==> config.mk <==
export PLATFORM = ihp-sg13g2
export DESIGN_NAME = module_keypad_scanner
export DESIGN_NICKNAME = d
export VERILOG_FILES = /design/src/rtl/keypad_pkg.sv /design/src/rtl/module_sync_2ff.sv /design/src/rtl/module_keypad_scanner.sv
export SDC_FILE = /design/constraint.sdc
export NUM_CORES = 1
export LEC_CHECK = 0
export BUFFER_PORTS_ARGS = -buffer_cell sg13g2_buf_2
export CAP_MARGIN = 20
export CORE_AREA = 20 20 88 91
export CTS_CLUSTER_SIZE = 5
export DETAILED_ROUTE_END_ITERATION = 7
export DIE_AREA = 0 0 108 111
export PLACE_DENSITY = 0.78
export SLEW_MARGIN = 10
export SYNTH_ARGS = -nofsm -noshare
export SYNTH_HDL_FRONTEND = slang
export SYNTH_SLANG_ARGS = --single-unit
==> constraint.sdc <==
create_clock -name clk -period 1.4 [get_ports clk]
set_input_delay 0.28 -clock clk [delete_from_list [all_inputs] [get_ports clk]]
set_output_delay 0.28 -clock clk [all_outputs]
set_load 0.01 [all_outputs]
==> src/rtl/keypad_pkg.sv <==
// keypad_pkg
// Shared definitions for the matrix keypad scanner: the controller state
// encoding and the width helpers used to size the key code and counters.
// No ports; imported by module_keypad_scanner.
package keypad_pkg;

  // Controller states: scanning columns, qualifying a press, holding an
  // accepted key, and qualifying its release.
  typedef enum logic [1:0] {
    SCAN,
    DEBOUNCE,
    PRESSED,
    RELEASE
  } kp_state_t;

  // Width of a key code that numbers every key as row*cols + col.
  function automatic int code_width(input int rows, input int cols);
    return (rows * cols > 1) ? $clog2(rows * cols) : 1;
  endfunction

  // Width of a counter or index that must hold values 0..n-1.
  function automatic int cnt_width(input int n);
    return (n > 1) ? $clog2(n) : 1;
  endfunction

endpackage

==> src/rtl/module_sync_2ff.sv <==
// module_sync_2ff
// Two-flop synchroniser for a bus of asynchronous, active-low lines. The
// flops reset to all ones so the idle (released) level is seen during reset.
// Ports:
//   clk  - system clock
//   rst  - synchronous active-high reset
//   d_i  - asynchronous input bus
//   q_o  - synchronised output bus, two clocks behind d_i
module module_sync_2ff #(
  parameter int WIDTH = 4
) (
  input  logic             clk,
  input  logic             rst,
  input  logic [WIDTH-1:0] d_i,
  output logic [WIDTH-1:0] q_o
);

  logic [WIDTH-1:0] stage1_d, stage1_q;
  logic [WIDTH-1:0] stage2_d, stage2_q;

  // The first stage takes the raw pins; the second stage gives the first
  // stage a full clock period to settle before anything downstream sees it.
  always_comb begin
    stage1_d = d_i;
    stage2_d = stage1_q;
  end

  // Both stages return to the released level on reset.
  always_ff @(posedge clk) begin
    if (rst) begin
      stage1_q <= '1;
      stage2_q <= '1;
    end else begin
      stage1_q <= stage1_d;
      stage2_q <= stage2_d;
    end
  end

  assign q_o = stage2_q;

endmodule

==> src/rtl/module_keypad_scanner.sv <==
// module_keypad_scanner
// Scans a ROWS x COLS matrix keypad by driving one column low at a time and
// sensing active-low rows. A detected key is debounced on press and release;
// an accepted press yields a one-cycle key_valid_o pulse with its code.
// Ports:
//   clk         - system clock
//   rst         - synchronous active-high reset
//   rows_i      - raw active-low row lines, asynchronous to clk
//   cols_o      - active-low column drive, exactly one bit low
//   key_code_o  - code of the last accepted key, row*COLS + col
//   key_valid_o - one-cycle pulse when a press is accepted
//   key_held_o  - high from press acceptance until release acceptance
module module_keypad_scanner
  import keypad_pkg::*;
#(
  parameter  int ROWS            = 4,
  parameter  int COLS            = 4,
  parameter  int SCAN_DIV        = 4,
  parameter  int DEBOUNCE_CYCLES = 8,
  localparam int CODE_W          = code_width(ROWS, COLS)
) (
  input  logic              clk,
  input  logic              rst,
  input  logic [ROWS-1:0]   rows_i,
  output logic [COLS-1:0]   cols_o,
  output logic [CODE_W-1:0] key_code_o,
  output logic              key_valid_o,
  output logic              key_held_o
);

  localparam int SCAN_W = cnt_width(SCAN_DIV);
  localparam int DB_W   = cnt_width(DEBOUNCE_CYCLES);
  localparam int ROW_W  = cnt_width(ROWS);
  localparam int COL_W  = cnt_width(COLS);

  localparam logic [SCAN_W-1:0] SCAN_LAST = SCAN_W'(SCAN_DIV - 1);
  localparam logic [DB_W-1:0]   DB_LAST   = DB_W'(DEBOUNCE_CYCLES - 1);
  localparam logic [COL_W-1:0]  COL_LAST  = COL_W'(COLS - 1);

  logic [ROWS-1:0] rows_s;

  kp_state_t         state_d, state_q;
  logic [SCAN_W-1:0] scan_cnt_d, scan_cnt_q;
  logic [DB_W-1:0]   db_cnt_d, db_cnt_q;
  logic [COL_W-1:0]  col_idx_d, col_idx_q;
  logic [ROW_W-1:0]  row_lat_d, row_lat_q;
  logic [COLS-1:0]   cols_d, cols_q;
  logic [CODE_W-1:0] key_code_d, key_code_q;
  logic              key_valid_d, key_valid_q;
  logic              key_held_d, key_held_q;

  logic              tick;
  logic              any_low;
  logic [ROW_W-1:0]  low_row;
  logic              lat_high;
  logic [COL_W-1:0]  col_next;

  // Bring the asynchronous row pins into the clock domain before any
  // decision is made on them.
  module_sync_2ff #(
    .WIDTH (ROWS)
  ) u_row_sync (
    .clk (clk),
    .rst (rst),
    .d_i (rows_i),
    .q_o (rows_s)
  );

  // Find the lowest-numbered row that is pulled low; scanning downwards
  // lets the lowest index overwrite any higher one when several are low.
  always_comb begin
    any_low = ~&rows_s;
    low_row = '0;
    for (int r = ROWS - 1; r >= 0; r--) begin
      if (!rows_s[r]) begin
        low_row = ROW_W'(r);
      end
    end
  end

  // Helpers shared by the state machine: end of a column period, level of
  // the latched row, and the wrapped next column.
  always_comb begin
    tick     = (scan_cnt_q == SCAN_LAST);
    lat_high = rows_s[row_lat_q];
    col_next = (col_idx_q == COL_LAST) ? '0 : col_idx_q + 1'b1;
  end

  // Next-state and output logic. The column index only moves in SCAN
  // (when idle) or on an accepted release, so the key's column stays driven
  // from detection until release. The scan counter is cleared on every exit
  // to SCAN so a column always gets a full period after being re-entered.
  always_comb begin
    state_d     = state_q;
    scan_cnt_d  = scan_cnt_q;
    db_cnt_d    = db_cnt_q;
    col_idx_d   = col_idx_q;
    row_lat_d   = row_lat_q;
    key_code_d  = key_code_q;
    key_valid_d = 1'b0;
    key_held_d  = key_held_q;

    unique case (state_q)
      SCAN: begin
        if (tick) begin
          scan_cnt_d = '0;
          if (any_low) begin
            row_lat_d = low_row;
            db_cnt_d  = '0;
            state_d   = DEBOUNCE;
          end else begin
            col_idx_d = col_next;
          end
        end else begin
          scan_cnt_d = scan_cnt_q + 1'b1;
        end
      end

      DEBOUNCE: begin
        if (lat_high) begin
          scan_cnt_d = '0;
          state_d    = SCAN;
        end else if (db_cnt_q == DB_LAST) begin
          key_code_d  = CODE_W'(row_lat_q) * CODE_W'(COLS) + CODE_W'(col_idx_q);
          key_valid_d = 1'b1;
          key_held_d  = 1'b1;
          state_d     = PRESSED;
        end else begin
          db_cnt_d = db_cnt_q + 1'b1;
        end
      end

      PRESSED: begin
        if (lat_high) begin
          db_cnt_d = '0;
          state_d  = RELEASE;
        end
      end

      RELEASE: begin
        if (!lat_high) begin
          db_cnt_d = '0;
          state_d  = PRESSED;
        end else if (db_cnt_q == DB_LAST) begin
          key_held_d = 1'b0;
          col_idx_d  = col_next;
          scan_cnt_d = '0;
          state_d    = SCAN;
        end else begin
          db_cnt_d = db_cnt_q + 1'b1;
        end
      end

      default: begin
        state_d = SCAN;
      end
    endcase

    cols_d = ~(COLS'(1) << col_idx_d);
  end

  // State and output registers. Every output comes straight from a flop,
  // and reset returns everything to column 0 with no key held.
  always_ff @(posedge clk) begin
    if (rst) begin
      state_q     <= SCAN;
      scan_cnt_q  <= '0;
      db_cnt_q    <= '0;
      col_idx_q   <= '0;
      row_lat_q   <= '0;
      cols_q      <= ~COLS'(1);
      key_code_q  <= '0;
      key_valid_q <= 1'b0;
      key_held_q  <= 1'b0;
    end else begin
      state_q     <= state_d;
      scan_cnt_q  <= scan_cnt_d;
      db_cnt_q    <= db_cnt_d;
      col_idx_q   <= col_idx_d;
      row_lat_q   <= row_lat_d;
      cols_q      <= cols_d;
      key_code_q  <= key_code_d;
      key_valid_q <= key_valid_d;
      key_held_q  <= key_held_d;
    end
  end

  assign cols_o      = cols_q;
  assign key_code_o  = key_code_q;
  assign key_valid_o = key_valid_q;
  assign key_held_o  = key_held_q;

endmodule

==> ihp-sg13g2_excerpts/config.mk <==
# Excerpt of ihp-sg13g2/config.mk
# The design's config.mk overrides what is set with ?=.
export DONT_USE_CELLS += \
sg13g2_lgcp_1 \
sg13g2_sighold \
sg13g2_slgcp_1 \
sg13g2_dfrbp_2
export CORE_MARGIN ?= 17.5
export PLACE_DENSITY ?= 0.65
export MIN_ROUTING_LAYER    ?= Metal2
export MAX_ROUTING_LAYER    ?= Metal5
==> ihp-sg13g2_excerpts/tech.lef <==
# Excerpt of ihp-sg13g2/lef/sg13g2_tech.lef
LAYER Metal1
  TYPE ROUTING ;
  DIRECTION HORIZONTAL ;
  PITCH 0.42 ;
  WIDTH 0.16 ;
END Metal1
LAYER Metal2
  TYPE ROUTING ;
  DIRECTION VERTICAL ;
  PITCH 0.48 ;
  WIDTH 0.20 ;
END Metal2
LAYER Metal3
  TYPE ROUTING ;
  DIRECTION HORIZONTAL ;
  PITCH 0.42 ;
  WIDTH 0.20 ;
END Metal3
LAYER Metal4
  TYPE ROUTING ;
  DIRECTION VERTICAL ;
  PITCH 0.48 ;
  WIDTH 0.20 ;
END Metal4
LAYER Metal5
  TYPE ROUTING ;
  DIRECTION HORIZONTAL ;
  PITCH 0.42 ;
  WIDTH 0.20 ;
END Metal5
# Excerpt of ihp-sg13g2/lef/sg13g2_stdcell.lef
SITE CoreSite
  CLASS CORE ;
  SIZE 0.48 BY 3.78 ;
END CoreSite
==> ihp-sg13g2_excerpts/setRC.tcl <==
# Excerpt of ihp-sg13g2/setRC.tcl
# kohm/um and pF/um, for estimates until the routed wires are extracted.
set_layer_rc -layer Metal2 -resistance 2.53519E-03 -capacitance 1.69121E-04
set_layer_rc -layer Metal3 -resistance 1.54329E-03 -capacitance 1.82832E-04
set_layer_rc -layer Metal4 -resistance 6.31424E-04 -capacitance 1.66454E-04
set_layer_rc -layer Metal5 -resistance 6.84051E-04 -capacitance 8.57431E-05
set_wire_rc -signal -resistance 2.07259E-03 -capacitance 1.73072E-04
set_wire_rc -clock -resistance 2.48603E-03 -capacitance 1.44812E-04
==> ihp-sg13g2_excerpts/cells.lib <==
/* Parts of the Liberty data used for synthesis and timing (excerpt, values as in the source). It
   holds, for a selection of cell families, the type with the most total area after synthesis of the
   first run. Some cells of the worst setup path after synthesis of the first run are included. Some
   of that path's arcs have their delay table, in full. Where several tables fit an arc's edges, the
   slowest sets its delay; tables that set no delay on this path are left out. Other cells,
   attributes and tables are omitted. */
/* ihp-sg13g2/lib/sg13g2_stdcell_typ_1p20V_25C.lib */
library (sg13g2_stdcell_typ_1p20V_25C) {
  delay_model : table_lookup;
  capacitive_load_unit (1,pf);
  leakage_power_unit : "1pW";
  time_unit : "1ns";
  voltage_unit : "1V";
  nom_temperature : 25;
  nom_voltage : 1.2;
  operating_conditions (sg13g2_stdcell_typ_1p20V_25C) {
    process : 1;
    temperature : 25;
    voltage : 1.2;
  }
  lu_table_template (TIMING_DELAY_7x7ds1) {
    variable_1 : input_net_transition;
    variable_2 : total_output_net_capacitance;
  }
  cell (sg13g2_a21oi_1) {
    area : 9.072;
    cell_leakage_power : 114.477;
    pin (Y) {
      direction : "output";
      function : "!((A1*A2)+B1)";
    }
    pin (A1) {
      direction : "input";
      capacitance : 0.00301392;
    }
    pin (A2) {
      direction : "input";
      capacitance : 0.00304949;
    }
    pin (B1) {
      direction : "input";
      capacitance : 0.00287829;
    }
  }
  cell (sg13g2_dfrbpq_1) {
    area : 48.9888;
    cell_leakage_power : 510.516;
    pin (Q) {
      direction : "output";
      function : "IQ";
      timing () {
        related_pin : "CLK";
        timing_sense : non_unate;
        timing_type : rising_edge;
        cell_rise (TIMING_DELAY_7x7ds1) {
          index_1 ("0.0186, 0.0966, 0.174, 0.3294, 0.6408, 1.263, 2.5074");
          index_2 ("0.001, 0.0234, 0.039, 0.0648, 0.108, 0.18, 0.3");
          values ( \
            "0.156312, 0.221556, 0.264872, 0.336742, 0.456284, 0.655461, 0.98727", \
            "0.193883, 0.259702, 0.303134, 0.374646, 0.494267, 0.693571, 1.02603", \
            "0.219552, 0.28525, 0.328671, 0.400172, 0.519756, 0.718981, 1.05283", \
            "0.258003, 0.323679, 0.367198, 0.438686, 0.558207, 0.75734, 1.0894", \
            "0.313349, 0.378983, 0.422406, 0.494019, 0.613563, 0.812697, 1.14462", \
            "0.389671, 0.455303, 0.498808, 0.570266, 0.689911, 0.889149, 1.22102", \
            "0.492522, 0.55849, 0.601935, 0.673454, 0.793027, 0.992345, 1.32417" \
          );
        }
      }
    }
    pin (CLK) {
      direction : "input";
      capacitance : 0.00276968;
    }
    pin (D) {
      direction : "input";
      capacitance : 0.00141962;
    }
    pin (RESET_B) {
      direction : "input";
      capacitance : 0.00508666;
    }
    ff (IQ,IQN) {
      clear : "RESET_B'";
      clocked_on : "CLK";
      next_state : "D";
    }
  }
  cell (sg13g2_mux4_1) {
    area : 38.1024;
    pin (X) {
      direction : "output";
      function : "(A0*(!S0*!S1))+(A1*(S0*!S1))+(A2*(!S0*S1))+(A3*(S0*S1))";
      timing () {
        related_pin : "S0";
        timing_sense : negative_unate;
        timing_type : combinational;
        when : "(A2 * !A3 * S1)";
        cell_fall (TIMING_DELAY_7x7ds1) {
          index_1 ("0.0186, 0.0966, 0.174, 0.3294, 0.6408, 1.263, 2.5074");
          index_2 ("0.001, 0.0234, 0.039, 0.0648, 0.108, 0.18, 0.3");
          values ( \
            "0.194835, 0.275779, 0.316005, 0.376246, 0.473544, 0.633285, 0.898353", \
            "0.234428, 0.315231, 0.355565, 0.416041, 0.513167, 0.672991, 0.938279", \
            "0.259685, 0.3404, 0.380296, 0.440952, 0.538142, 0.697789, 0.963171", \
            "0.296848, 0.377372, 0.417106, 0.477745, 0.574825, 0.734406, 0.999884", \
            "0.352369, 0.433161, 0.472763, 0.533236, 0.630368, 0.789764, 1.05485", \
            "0.432988, 0.514317, 0.554269, 0.61458, 0.711835, 0.871289, 1.13639", \
            "0.545097, 0.628162, 0.66899, 0.729649, 0.827378, 0.987331, 1.25271" \
          );
        }
      }
    }
    pin (A0) {
      direction : "input";
      capacitance : 0.0027824;
    }
    pin (A1) {
      direction : "input";
      capacitance : 0.00275974;
    }
    pin (A2) {
      direction : "input";
      capacitance : 0.00278105;
    }
    pin (A3) {
      direction : "input";
      capacitance : 0.00284281;
    }
    pin (S0) {
      direction : "input";
      capacitance : 0.00824878;
    }
    pin (S1) {
      direction : "input";
      capacitance : 0.00501805;
    }
  }
  cell (sg13g2_nand2_1) {
    area : 7.2576;
    cell_leakage_power : 81.2456;
    pin (Y) {
      direction : "output";
      function : "!(A*B)";
    }
    pin (A) {
      direction : "input";
      capacitance : 0.00288593;
    }
    pin (B) {
      direction : "input";
      capacitance : 0.00297812;
    }
  }
  cell (sg13g2_nor2_1) {
    area : 7.2576;
    pin (Y) {
      direction : "output";
      function : "!(A+B)";
      timing () {
        related_pin : "B";
        timing_sense : negative_unate;
        timing_type : combinational;
        cell_rise (TIMING_DELAY_7x7ds1) {
          index_1 ("0.0186, 0.0966, 0.174, 0.3294, 0.6408, 1.263, 2.5074");
          index_2 ("0.001, 0.0234, 0.039, 0.0648, 0.108, 0.18, 0.3");
          values ( \
            "0.0354437, 0.167884, 0.257977, 0.406183, 0.654438, 1.06774, 1.75696", \
            "0.0583183, 0.203188, 0.293381, 0.442158, 0.690831, 1.10461, 1.79402", \
            "0.0706742, 0.236449, 0.327929, 0.476635, 0.725244, 1.14, 1.82824", \
            "0.0875366, 0.294866, 0.395804, 0.54924, 0.798443, 1.21217, 1.90141", \
            "0.110238, 0.382659, 0.507416, 0.682432, 0.944948, 1.36212, 2.05097", \
            "0.139966, 0.503209, 0.664244, 0.885028, 1.19355, 1.64636, 2.34522", \
            "0.178398, 0.659607, 0.878351, 1.16965, 1.5666, 2.11326, 2.89652" \
          );
        }
      }
    }
    pin (A) {
      direction : "input";
      capacitance : 0.00304068;
    }
    pin (B) {
      direction : "input";
      capacitance : 0.00291906;
    }
  }
  cell (sg13g2_nor3_1) {
    area : 9.072;
    cell_leakage_power : 95.0841;
    pin (Y) {
      direction : "output";
      function : "!(A+B+C)";
    }
    pin (A) {
      direction : "input";
      capacitance : 0.00301098;
    }
    pin (B) {
      direction : "input";
      capacitance : 0.00302226;
    }
    pin (C) {
      direction : "input";
      capacitance : 0.00289876;
    }
  }
  cell (sg13g2_or2_1) {
    area : 9.072;
    cell_leakage_power : 114.895;
    pin (X) {
      direction : "output";
      function : "(A+B)";
    }
    pin (A) {
      direction : "input";
      capacitance : 0.00246875;
    }
    pin (B) {
      direction : "input";
      capacitance : 0.00229712;
    }
  }
}
* Yosys cells after proc, flatten, opt, wreduce, memory -nomap -nowiden
Index checks and enable logic that the tools add are counted.
** Word-level totals
- Register bits :: 29
- Input port bits :: 6
- Output and inout bits :: 10
- Logic and storage cells :: 85
** Operators by class
- Add/sub/neg operators :: 4
- Order comparisons :: 1
- Equality and inequality tests :: 16
- Shift operators :: 1
- Multiplexer cells :: 37
- Bitwise operators :: 4
- Reductions and logical operators :: 11
** Operator list (count)
- $mux 2 :: 19
- $mux 3 :: 6
- $ne 2x2->1 const B :: 8
- $pmux 3 s4 :: 1
- $reduce_and 4->1 :: 3
- $reduce_and 5->1 :: 2
- $eq 2x2->1 const B :: 4
- $pmux 2 s4 :: 1
- $mux 1 :: 6
- $ne 3x3->1 const B :: 2
- $pmux 2 s3 :: 1
- $reduce_and 3->1 :: 2
- $add 2x1->2 const B :: 2
- $add 4x2->4 :: 1
- $not 4->4 :: 1
- $pmux 2 s2 :: 1
- $shl 1x2->4 const A :: 1
- $add 3x1->3 const B :: 1
- $eq 3x3->1 const B :: 1
- $lt 2x3->1 const B :: 1
- $not 1->1 :: 3
- $reduce_bool 3->1 :: 1
- $reduce_or 3->1 :: 1
- $bmux 1 s2 :: 1
- other kinds (4) :: 4

* Logic depth before layout (Yosys ltp)
Gate-level depths: netlist of the first run.
- Depth after elaboration :: 7
- Depth in mapped cells :: 6
- Mapped depth without buffers :: 5

* Hierarchy
A second synthesis of the first run with hierarchy kept.
** Unflattened totals
- Cells, all modules :: 131
- Area, all modules :: 2422.1 um^2
** Modules (own cells, without submodules)
- module_keypad_scanner :: times used 1, cells each 114, area an instance 1950.4 um^2, sequential area each 1028.8 um^2
- module_sync_2ff :: times used 1, cells each 17, area an instance 471.7 um^2, sequential area each 391.9 um^2

* Worst setup path after synthesis of the first run
No wires, ideal clock.
- Kind :: register to register
- Start :: register row_lat_q[0]
- End :: register key_code_q[2], in the netlist key_code_o[2]
- Setup time :: 0.127 ns
- Arrival :: 0.979 ns
- Required time :: 1.273 ns
- Path slack :: 0.295 ns
- Cell stages (with the launch flop) :: 7
- Buffers on the path :: 1
- Clock period less this slack :: 1.105 ns
- Cell sequence :: dfrbpq_1 -> mux4_1 -> or2_1 -> buf_1 -> nor2_1 -> nand2_1 -> a21oi_1
** On the way
- Longest elaborated chain between the ends :: 4
- Elaborated cells on any way between the ends :: 5
- Those cells by class :: add/sub: 1; mux: 2; bitwise: 1; reduce/logical: 1
** Ends and longest elaborated chain
- from (decl) :: RTL line module_keypad_scanner.sv:46 : logic [ROW_W-1:0] row_lat_d, row_lat_q;
- from (signal assigned) :: RTL line module_keypad_scanner.sv:180 : row_lat_q <= row_lat_d;
- $bmux 1 s2 :: RTL line module_keypad_scanner.sv:85 : lat_high = rows_s[row_lat_q];
- $mux 1 (implied by the code) :: RTL line module_keypad_scanner.sv:85
- $not 1->1 (no source line)
- $reduce_and 3->1 (no source line)
- to (signal assigned) :: RTL line module_keypad_scanner.sv:182 : key_code_q <= key_code_d;
- to (decl) :: RTL line module_keypad_scanner.sv:48 : logic [CODE_W-1:0] key_code_d, key_code_q;
Parallel ways exist; a longest one is shown, timed or not. The select of a mux whose other input is x is not followed.
A chain may end at the register's enable or synchronous reset.

* Final worst setup path of the first run
- Start :: register row_lat_q[1]
- End :: register db_cnt_q[0]
** On the way
- Longest elaborated chain between the ends :: 4
- Elaborated cells on any way between the ends :: 7
- Those cells by class :: eq/ne: 2; mux: 4; reduce/logical: 1
** Ends and longest elaborated chain
- $bmux 1 s2 * :: RTL line module_keypad_scanner.sv:85
- $mux 1 (implied by the code) * :: RTL line module_keypad_scanner.sv:85
- $mux 3 / $ne 2x2->1 (equally long branches)
- $pmux 3 s4 / $reduce_and 4->1 (equally long branches)
- to (signal assigned) :: RTL line module_keypad_scanner.sv:178 : db_cnt_q <= db_cnt_d;
- to (decl) :: RTL line module_keypad_scanner.sv:44 : logic [DB_W-1:0] db_cnt_d, db_cnt_q;
Every way passes the cells marked *; elsewhere a longest branch is shown, timed or not. The select of a mux whose other input is x is not followed.

* Use of the excerpt's cells after synthesis of the first run
** Instances and area
- dfrbpq_1 :: count 29, area of all instances 1420.7 um^2
- a21oi_1 :: count 13, area of all instances 117.9 um^2
- or2_1 :: count 11, area of all instances 99.8 um^2
- nor3_1 :: count 9, area of all instances 81.6 um^2
- nand2_1 :: count 11, area of all instances 79.8 um^2
- nor2_1 :: count 8, area of all instances 58.1 um^2
- mux4_1 :: count 1, area of all instances 38.1 um^2
- types not in the excerpt (21) :: count 58, area of all instances 607.8 um^2
- all cells :: count 140, area of all instances 2503.8 um^2

* Worst setup path after synthesis of the first run, arc by arc
No wires, ideal clock.
** Start of the path
- Kind :: register to register
- Clock arrival at the launching flip-flop :: 0.0000 ns
** Arc by arc
- dfrbpq_1 :: arc CLK->Q, edges rise->rise, slew at the input 0.0000 ns, output load 0.0300 pF, arc delay 0.2309 ns
- mux4_1 :: arc S0->X, edges rise->fall, slew at the input 0.1298 ns, output load 0.0098 pF, arc delay 0.2772 ns
- or2_1 :: arc B->X, edges fall->fall, slew at the input 0.0601 ns, output load 0.0022 pF, arc delay 0.1066 ns
- buf_1 :: arc A->X, edges fall->fall, slew at the input 0.0266 ns, output load 0.0212 pF, arc delay 0.1059 ns
- nor2_1 :: arc B->Y, edges fall->rise, slew at the input 0.0734 ns, output load 0.0124 pF, arc delay 0.1233 ns
- nand2_1 :: arc B->Y, edges rise->fall, slew at the input 0.1253 ns, output load 0.0030 pF, arc delay 0.0752 ns
- a21oi_1 :: arc A1->Y, edges fall->rise, slew at the input 0.0500 ns, output load 0.0014 pF, arc delay 0.0597 ns
** At the end point
- Arrival :: 0.9788 ns
- Required time :: 1.2733 ns
- Path slack :: 0.2945 ns

==> run summary, run 1 <==
The run finished with clean final reports. Summing the areas of all and, or, nand and nor instances in the mapped netlist gives 23.12% of the synthesized area. The total of max-cap violations is 0.

The die is about 110 um wide. The complex-gate fraction of the synthesized area is approximately an eighth. The multi-input combinational cell area is slightly below 1000 um2.

The total detailed-routing wirelength is about 3700 um. The Metal4 wirelength from detailed routing is 137 um. The signal arrival time at the worst endpoint came out at around 1.4 ns.

The number of cells produced by synthesis is 140. The average size of a mapped cell is between 15 and 20 um2. The clock skew after layout came out at between 0.005 and 0.006 ns. The analysis attributes to cell leakage a power of 114.7 nW. The clock drives 29 sinks. The H-tree depth is 3. In the synthesized netlist, mux cells make up 4.493% of the area. After detailed routing, the number of vias per cell comes to roughly 5.6.

After synthesis, the largest family of logic cells by area is simple AND/OR/NAND/NOR gates. Power spread over the standard cell area amounts to 517.6 nW/um2. The number of different library cells in the post-synthesis netlist is 28.

The number of antenna violations at the first check in global routing came to 0. The total routed wire length on the Metal2 layer is roughly 2000 um. The quantity of hold-fixing buffers added after cts came out at 0. Across the VDD grid, the largest voltage drop is ~9.6 mV. The tree is rooted in a sg13g2_buf_2.

The total setup violations reported at the end of the flow is 0. The filler cell count in the final layout is approximately 250. The final sum of negative setup slack came out at 0 ns. In this run the worst hold path is classified as input pin to register. The share of final-layout standard cells stronger than drive strength 1 is approximately 14%. The longest individual stage delay on the worst path is approximately 0.29 ns. The total half-perimeter wirelength after legalization and detailed placement came out at 2745 um. The via count of the first global-routing pass was around 1,100. In this run the most critical hold path is launched from rows_i[1]. The post-layout utilization of the core is around 64%.

The number of hold violations in the final report is 0. The worst setup path is captured at a register. In this run the vertical extent of the chip is roughly 110 um.

The floorplan row count is 18. The design received a total of 0 well taps at floorplan. The part of the Yosys area used for sequential elements came out at around 57%.

The worst setup path is launched from a register. The remaining max-slew budget at the tightest pin is 89.80%. The initial detailed-routing violation count came out at 89. The first-pass GRT wire length came out at 6192 um.

The number of buffers added on ports came out at 15. The synthesized cell area is around 2500 um2. The number of synthesized register bits is 29.

The clock tree from TritonCTS is built. Tracing the worst setup path back leads to its startpoint at row_lat_q[1]. The routed wire length per instance is 18.58 um. The remaining global-route overflow came out at 0. The amount of wire on Metal3 after detailed routing came out at ~1500 um. The most common cell in the synthesized netlist is sg13g2_dfrbpq_1. The number of max-fanout violations in the final report is 0.

For this run, the top clock speed supported by timing is approximately 0.77 GHz. The area of the die is approximately 12,000 um2. The number of placed I/O pins is 16. Hold timing on the final database bottoms out at a slack of ~0.21 ns. Among cell families on the critical path, the largest total delay comes from simple AND/OR/NAND/NOR gates.

The critical path is of the register to register type. The antenna diode instance count is 0. The clock latency reported for the late side of the worst-skew pair is 0.23 ns. The sequential cells in the finished layout cover a total of 1421 um2. In this run the critical register-to-register path is launched from row_lat_q[1].

The synthesis-to-finish area growth came out at 17.68%. For this run, the number of Yosys warnings is 1. The area share of xor/xnor cells in the synthesized design is 0%. The placeable core area is between 4000 and 5000 um2.

The post-layout net count came out at approximately 200. The detailed router placed between 1,000 and 1,500 vias in this run. The pin slew with the least headroom to its limit came out at around 0.26 ns.

After clock tree synthesis, the clock-pin slew on the worst setup and hold paths is roughly 0.05 ns. The maximum root-to-sink buffer count came out at 2. The cell with the biggest individual delay on the critical path is sg13g2_nand4_1.

The last weighted congestion value of the routability-driven placer came out at slightly above 0.5. The commonest cells after synthesis are sg13g2_dfrbpq_1, sg13g2_a21oi_1, sg13g2_nand2_1, sg13g2_or2_1, sg13g2_nor3_1. For the finished layout, the period the worst path requires is roughly 1.3 ns. The max-slew violation total from the final report came to 0. The share of the cycle needed by the critical path after routing is roughly 90%. The total CTS buffers came out at 9.

The number of nets with antenna violations after detailed routing came out at 0. In the synthesized netlist the dominant register cell turns out to be sg13g2_dfrbpq_1. Global routing consumed, over all layers together, roughly 4.7% of the routing resources. The largest net degree at the start of global routing came out at 9.

Of all nets on the critical path, the largest fanout is 5. Sorting the synthesized cells by area gives the leading types as sg13g2_dfrbpq_1, sg13g2_a21oi_1, sg13g2_or2_1. The number of remaining DRC errors is 0. The initial core utilization came out at 54.37%. Setup repair after global routing left no endpoint under its margin. The first-pass detailed-route iteration total is 4.

The share of synthesized area in the top cell type comes to between 50% and 60%. The required time of the critical path came out at around 1.5 ns. The synthesized design spends more area on one cell type than any other, namely sg13g2_dfrbpq_1.

The signal on the critical path passes through mux2_1, a22oi_1, nand4_1, or2_1, a21oi_2. The total buffers and inverters traversed by the critical path is 0.
==> worst paths after layout <==
kind                                          endpoint  slack (ns)  cells past startpoint
worst max-delay path                       db_cnt_q[0]        0.11                      5
worst min-delay path            u_row_sync.stage1_q[1]        0.21                      2
worst max register to register             db_cnt_q[0]        0.11                      5
worst min register to register       u_row_sync.q_o[2]        0.29                      1
==> stage by stage <==
stage	cell area (um2)	total power [mW]	setup WS, ns	std cells
final	2947	1.525	0.1091	198
after global routing	2947	1.580	0.02802	198
after CTS	2930	1.535	0.1070	196
after detailed placement	2832	1.218	0.1306	184
after global placement	2832	1.215	0.1711	184
after floorplan	2707	1.195	0.2945	168
==> timing repair <==
action	in CTS	in global routing
setup buffers	0	2
gates resized for setup	0	0
hold endpoints to repair	0	0
endpoints found under the setup margin	0	2
==> placed cells by master, fill, tap and decap left out, types with 3 or more instances in the layout <==
cell	Yosys	layout
sg13g2_a21o_1	5	5
sg13g2_nand3_1	5	5
sg13g2_a21oi_1	13	13
sg13g2_nand2_1	11	11
sg13g2_buf_2	1	25
sg13g2_tiehi	1	29
sg13g2_and2_1	3	3
sg13g2_nand2b_1	4	4
sg13g2_dfrbpq_1	29	29
sg13g2_o21ai_1	8	8
sg13g2_mux2_1	3	3
sg13g2_nor2b_1	6	6
sg13g2_buf_1	5	9
sg13g2_nor3_1	9	9
sg13g2_nand4_1	4	4
sg13g2_or2_1	11	11
sg13g2_nor2_1	8	8
sg13g2_inv_1	4	7
==> cell type report <==
type	count	share of cell area [%]
flip-flops and latches	29	48.21
multi-input cells	99	33.44
tie cells	29	7.143
repair buffers	25	7.143
clock buffers	9	2.771
inverters	4	0.7389
clock inverters	3	0.5542
==> state kept, by name, summed over array words and instances, names as in the netlist <==
name                 flops
key_held_o               1
row_lat_q                2
key_valid_o              1
scan_cnt_q               2
key_code_o               4
u_row_sync.q_o           4
state_q                  2
col_idx_q                2
db_cnt_q                 3
u_row_sync.stage1_q      4
cols_o                   4
==> kinds of logic after synthesis <==
logic type | count (synthesis)
flops | 29
buf+inv | 11
other cells | 1
mux | 5
simple gates | 65
compound gates | 29
==> layer usage <==
| layer | vias up | part of all wire (%) | GRT usage [%] |
|---|---|---|---|
| Metal5 | - | 0 | 0 |
| Metal4 | 0 | 3.7 | 0 |
| Metal3 | 29 | 41 | 6.706 |
| Metal2 | 486 | 56 | 13.20 |
| Metal1 | 590 | - | - |
==> power by group <==
group | total [mW] | internal (mW) | switching (mW)
Combinational | 0.0766 | 0.0346 | 0.0420
Sequential | 1.13 | 1.12 | 0.0135
Clock | 0.320 | 0.132 | 0.188
Total | 1.53 | 1.28 | 0.243
Power figures use the tool's default switching activity.
==> inputs of run 2 (changes only) <==
Settings changed: CORE_AREA 20 20 88 91 to 20 20 108 89, DIE_AREA 0 0 108 111 to 0 0 128 109, PLACE_DENSITY 0.78 to unset, SETUP_SLACK_MARGIN set to 0.5.
==> run 2 against run 1 <==
Non-clock buffer count is 36 higher. Cell area is 17% higher. Sequential share of layout area shrank 6.4 points. Combinational power increased by 30%. Wire length is 27% higher. Global-route usage grew 0.089 points. Power is 13% higher. First-iteration DRC count up 2.2%. Highest routed layer unchanged.
==> run summary, run 2 (synthesized netlist as in run 1, its figures left out) <==
The run finished with clean final reports. The via count of the routed design came to 1,255 (+14%). The share of the cycle needed by the critical path after routing is 81.36% (-11 points). The clock latency reported for the late side of the worst-skew pair came out at 0.22 ns (about the same). The worst-case vdd ir drop came out at 3.072 mV (-68%). The global-route track usage on Metal4 came to 0.7851% (+0.79 points).

In the layout the commonest cells are sg13g2_buf_1, sg13g2_tiehi, sg13g2_buf_2. The top fanout value on the critical path was 6 (+1). Walking the worst path, the cells encountered are mux2_1, a22oi_1, o21ai_1, buf_8, or3_1, a21o_1. The fraction of Metal3 tracks used by global routing came out at 7.204% (+0.50 points). The total half-perimeter wirelength after legalization and detailed placement came out at 2846 um (+3.7%). Leaving out fill and tap cells, the most frequent cell in the layout is sg13g2_buf_1. The number of hold violations in the final report came out at 0 (unchanged). The finished layout cell area is 3446 um2 (+17%). The class of the most critical hold timing path is input pin to register. The most critical setup path has its endpoint at cols_o[2]. The Metal2 track utilization from global routing was 11.84% (-1.4 points). The total clock sinks came out at 29 (unchanged).

The largest net degree at the start of global routing is 9 (unchanged). The clock skew after layout came out at 0.007899 ns (+0.002081 ns). The die outline width is 128 um (+19%).

The required time of the critical path is 1.51 ns (about the same). The remaining max-slew budget at the tightest pin came to 92.74% (+2.9 points). The antenna diode instance count came out at 0 (unchanged).

The total internal power came out at 1.444 mW (+13%). The multi-input combinational cell area came out at 1051 um2 (+6.6%). The area of the die was 13,950 um2 (+16%). The filler cell count in the final layout came out at 302 (+22%). The start point of the critical path is row_lat_q[1]. The cell sitting at the root of the clock tree is a sg13g2_buf_4.

By startpoint and endpoint, the worst setup path is classified as register to register. The number of max-fanout violations in the final report is 0 (unchanged). The filler-free cell count of the finished design came out at 238 (+20%). The initial detailed-routing violation count came out at 91 (+2.2%). The clock share of power is 28.2% (+7.2 points). The proportion of power drawn by combinational gates was 5.8% (+0.8 points). The maximum root-to-sink buffer count is 2 (unchanged). The number of buffers added on ports came out at 15 (unchanged). From synthesis to final layout, the design area changed by 37.61%. The routed wire length per instance came out at 19.71 um (+6.1%).

The signal arrival time at the worst endpoint is 1.25 ns (-0.15 ns). The timing-limited maximum frequency came to 0.8779 GHz (+13%). The launch point of the worst hold path is rows_i[3]. Setup repair after global routing could not meet its margin everywhere. The fraction of power consumed by sequential logic is 66.0% (-8.0 points).

The longest individual stage delay on the worst path is 0.20 ns (-0.09 ns). Among cell families on the critical path, the largest total delay comes from compound AO/OA/AOI/OAI gates. The first-pass detailed-route iteration total came out at 4 (unchanged). The total of max-cap violations came out at 0 (unchanged).

The switching part of the total power came out at 16.09% (+0.15 points). The share of final-layout standard cells stronger than drive strength 1 was 26.89% (+13 points). The number of antenna violations at the first check in global routing was 0 (unchanged). TritonCTS built the clock tree.

The power density over cell area is 499.5 nW/um2 (-3.5%). The placeable core area is 5645 um2 (+23%). The total design power was 1.721 mW (+13%).

The total cell area at the placement stage came to 2840 um2 (+0.26%). The total leakage power was 156.7 nW (+37%). The number of remaining DRC errors came out at 0 (unchanged).

The total buffers and inverters traversed by the critical path is 1 (+1). The final period demand of the worst path is 1.139 ns (-0.1519 ns). Among all stages on the critical path, the largest delay is contributed by sg13g2_dfrbpq_2. The register area is 1441 um2 (+1.4%). The last weighted congestion value of the routability-driven placer came to 0.4816 (-6.1%). The capture point of the worst reg-to-reg path is cols_o[2]. The total setup violations reported at the end of the flow is 0 (unchanged). The floorplan row count came out at 17 (-1). The net load switching power is 277.0 uW (+14%). The tap cell count was 0 (unchanged). The all-layer global routing usage was 4.817% (+0.089 points).

The pre-CTS setup slack is 0.1764 ns (+0.04574 ns). The worst setup path is captured at a register. The number of nets with antenna violations after detailed routing was 0 (unchanged).

STA classifies the critical path startpoint as a register. The average vias per placed instance came out at 5.273 (-5.5%). The clock slew at the register clock pins of the worst setup and hold paths was 0.04 ns (about the same). The initial core utilization was 44.36% (-10 points). The via count of the first global-routing pass was 1,268 (+17%). In this run the most used layer during global routing was Metal2.

The H-tree depth was 3 (unchanged). The post-layout utilization of the core was 61.04% (-2.9 points). The final sum of negative setup slack is 0 ns (unchanged).

The worst-case setup margin in the final layout came out at 0.2610 ns (+0.1519 ns). The number of placed cells counting well taps came to 184 (unchanged). The number of placed I/O pins was 16 (unchanged).

The total detailed-routing wirelength is 4690 um (+27%). The remaining global-route overflow is 0 (unchanged). The startpoint identified for the worst register-to-register timing path is row_lat_q[1]. The max-slew violation total from the final report is 0 (unchanged). The first-pass GRT wire length is 7351 um (+19%). The path length in cells of the critical path is 6 (+1). The post-layout net count came to 239 (+18%). The height of the chip came out at 109 um (-1.8%). The minimum hold slack came out at 0.2220 ns (+0.01542 ns).

The quantity of hold-fixing buffers added after cts came out at 0 (unchanged). The total CTS buffers came out at 9 (unchanged). The register-to-register setup slack came out at 0.26 ns (+0.15 ns). The worst-case reg-to-reg path depth is 6 (+1).

The pin slew with the least headroom to its limit came out at 0.1821 ns (-0.07366 ns).
==> run 2: cell types whose count changed in the layout (fill, tap and decap cells not counted), sizes merged <==
cell / before / now
buf: 34 / 74
==> run 2: timing repair <==
action | 4_1_cts | 5_1_grt
pin swaps | 20 | 9
setup buffers | 31 | 7
resized for setup | 24 | 13
setup endpoints to repair | 21 | 21
==> run 2: cell type report <==
type / count / area share (%)
Multi-Input combinational cell: 99 / 30.49
Timing Repair Buffer: 61 / 15.85
Inverter: 4 / 0.6319
Sequential cell: 29 / 41.81
Clock inverter: 3 / 0.4739
Clock buffer: 13 / 4.634
Tie cell: 29 / 6.108
==> run 2: how the worst min path moves through the flow <==
stage / slack [ns] / end / depth (start not counted)
2_1_floorplan: 0.27 / u_row_sync.q_o[0] / 1
3_3_place_gp: 0.27 / u_row_sync.q_o[0] / 1
3_5_place_dp: 0.27 / u_row_sync.q_o[3] / 1
4_1_cts: 0.21 / u_row_sync.stage1_q[3] / 2
5_1_grt: 0.20 / u_row_sync.stage1_q[0] / 2
6_report: 0.22 / u_row_sync.stage1_q[3] / 2
==> run 2: power by group through the flow <==
stage	Combinational [mW]	Clock [mW]	Sequential, mW
3_5_place_dp	0.0747	0	1.14
2_1_floorplan	0.0559	0	1.14
5_1_grt	0.112	0.538	1.14
4_1_cts	0.0907	0.500	1.14
6_report	0.0998	0.485	1.14
3_3_place_gp	0.0726	0	1.14
==> run 2: metal layers <==
layer   wire, um  vias to the layer above
Metal1         -                      667
Metal5         0                        -
Metal3      1825                       46
Metal4       346                        0
Metal2      2518                      542
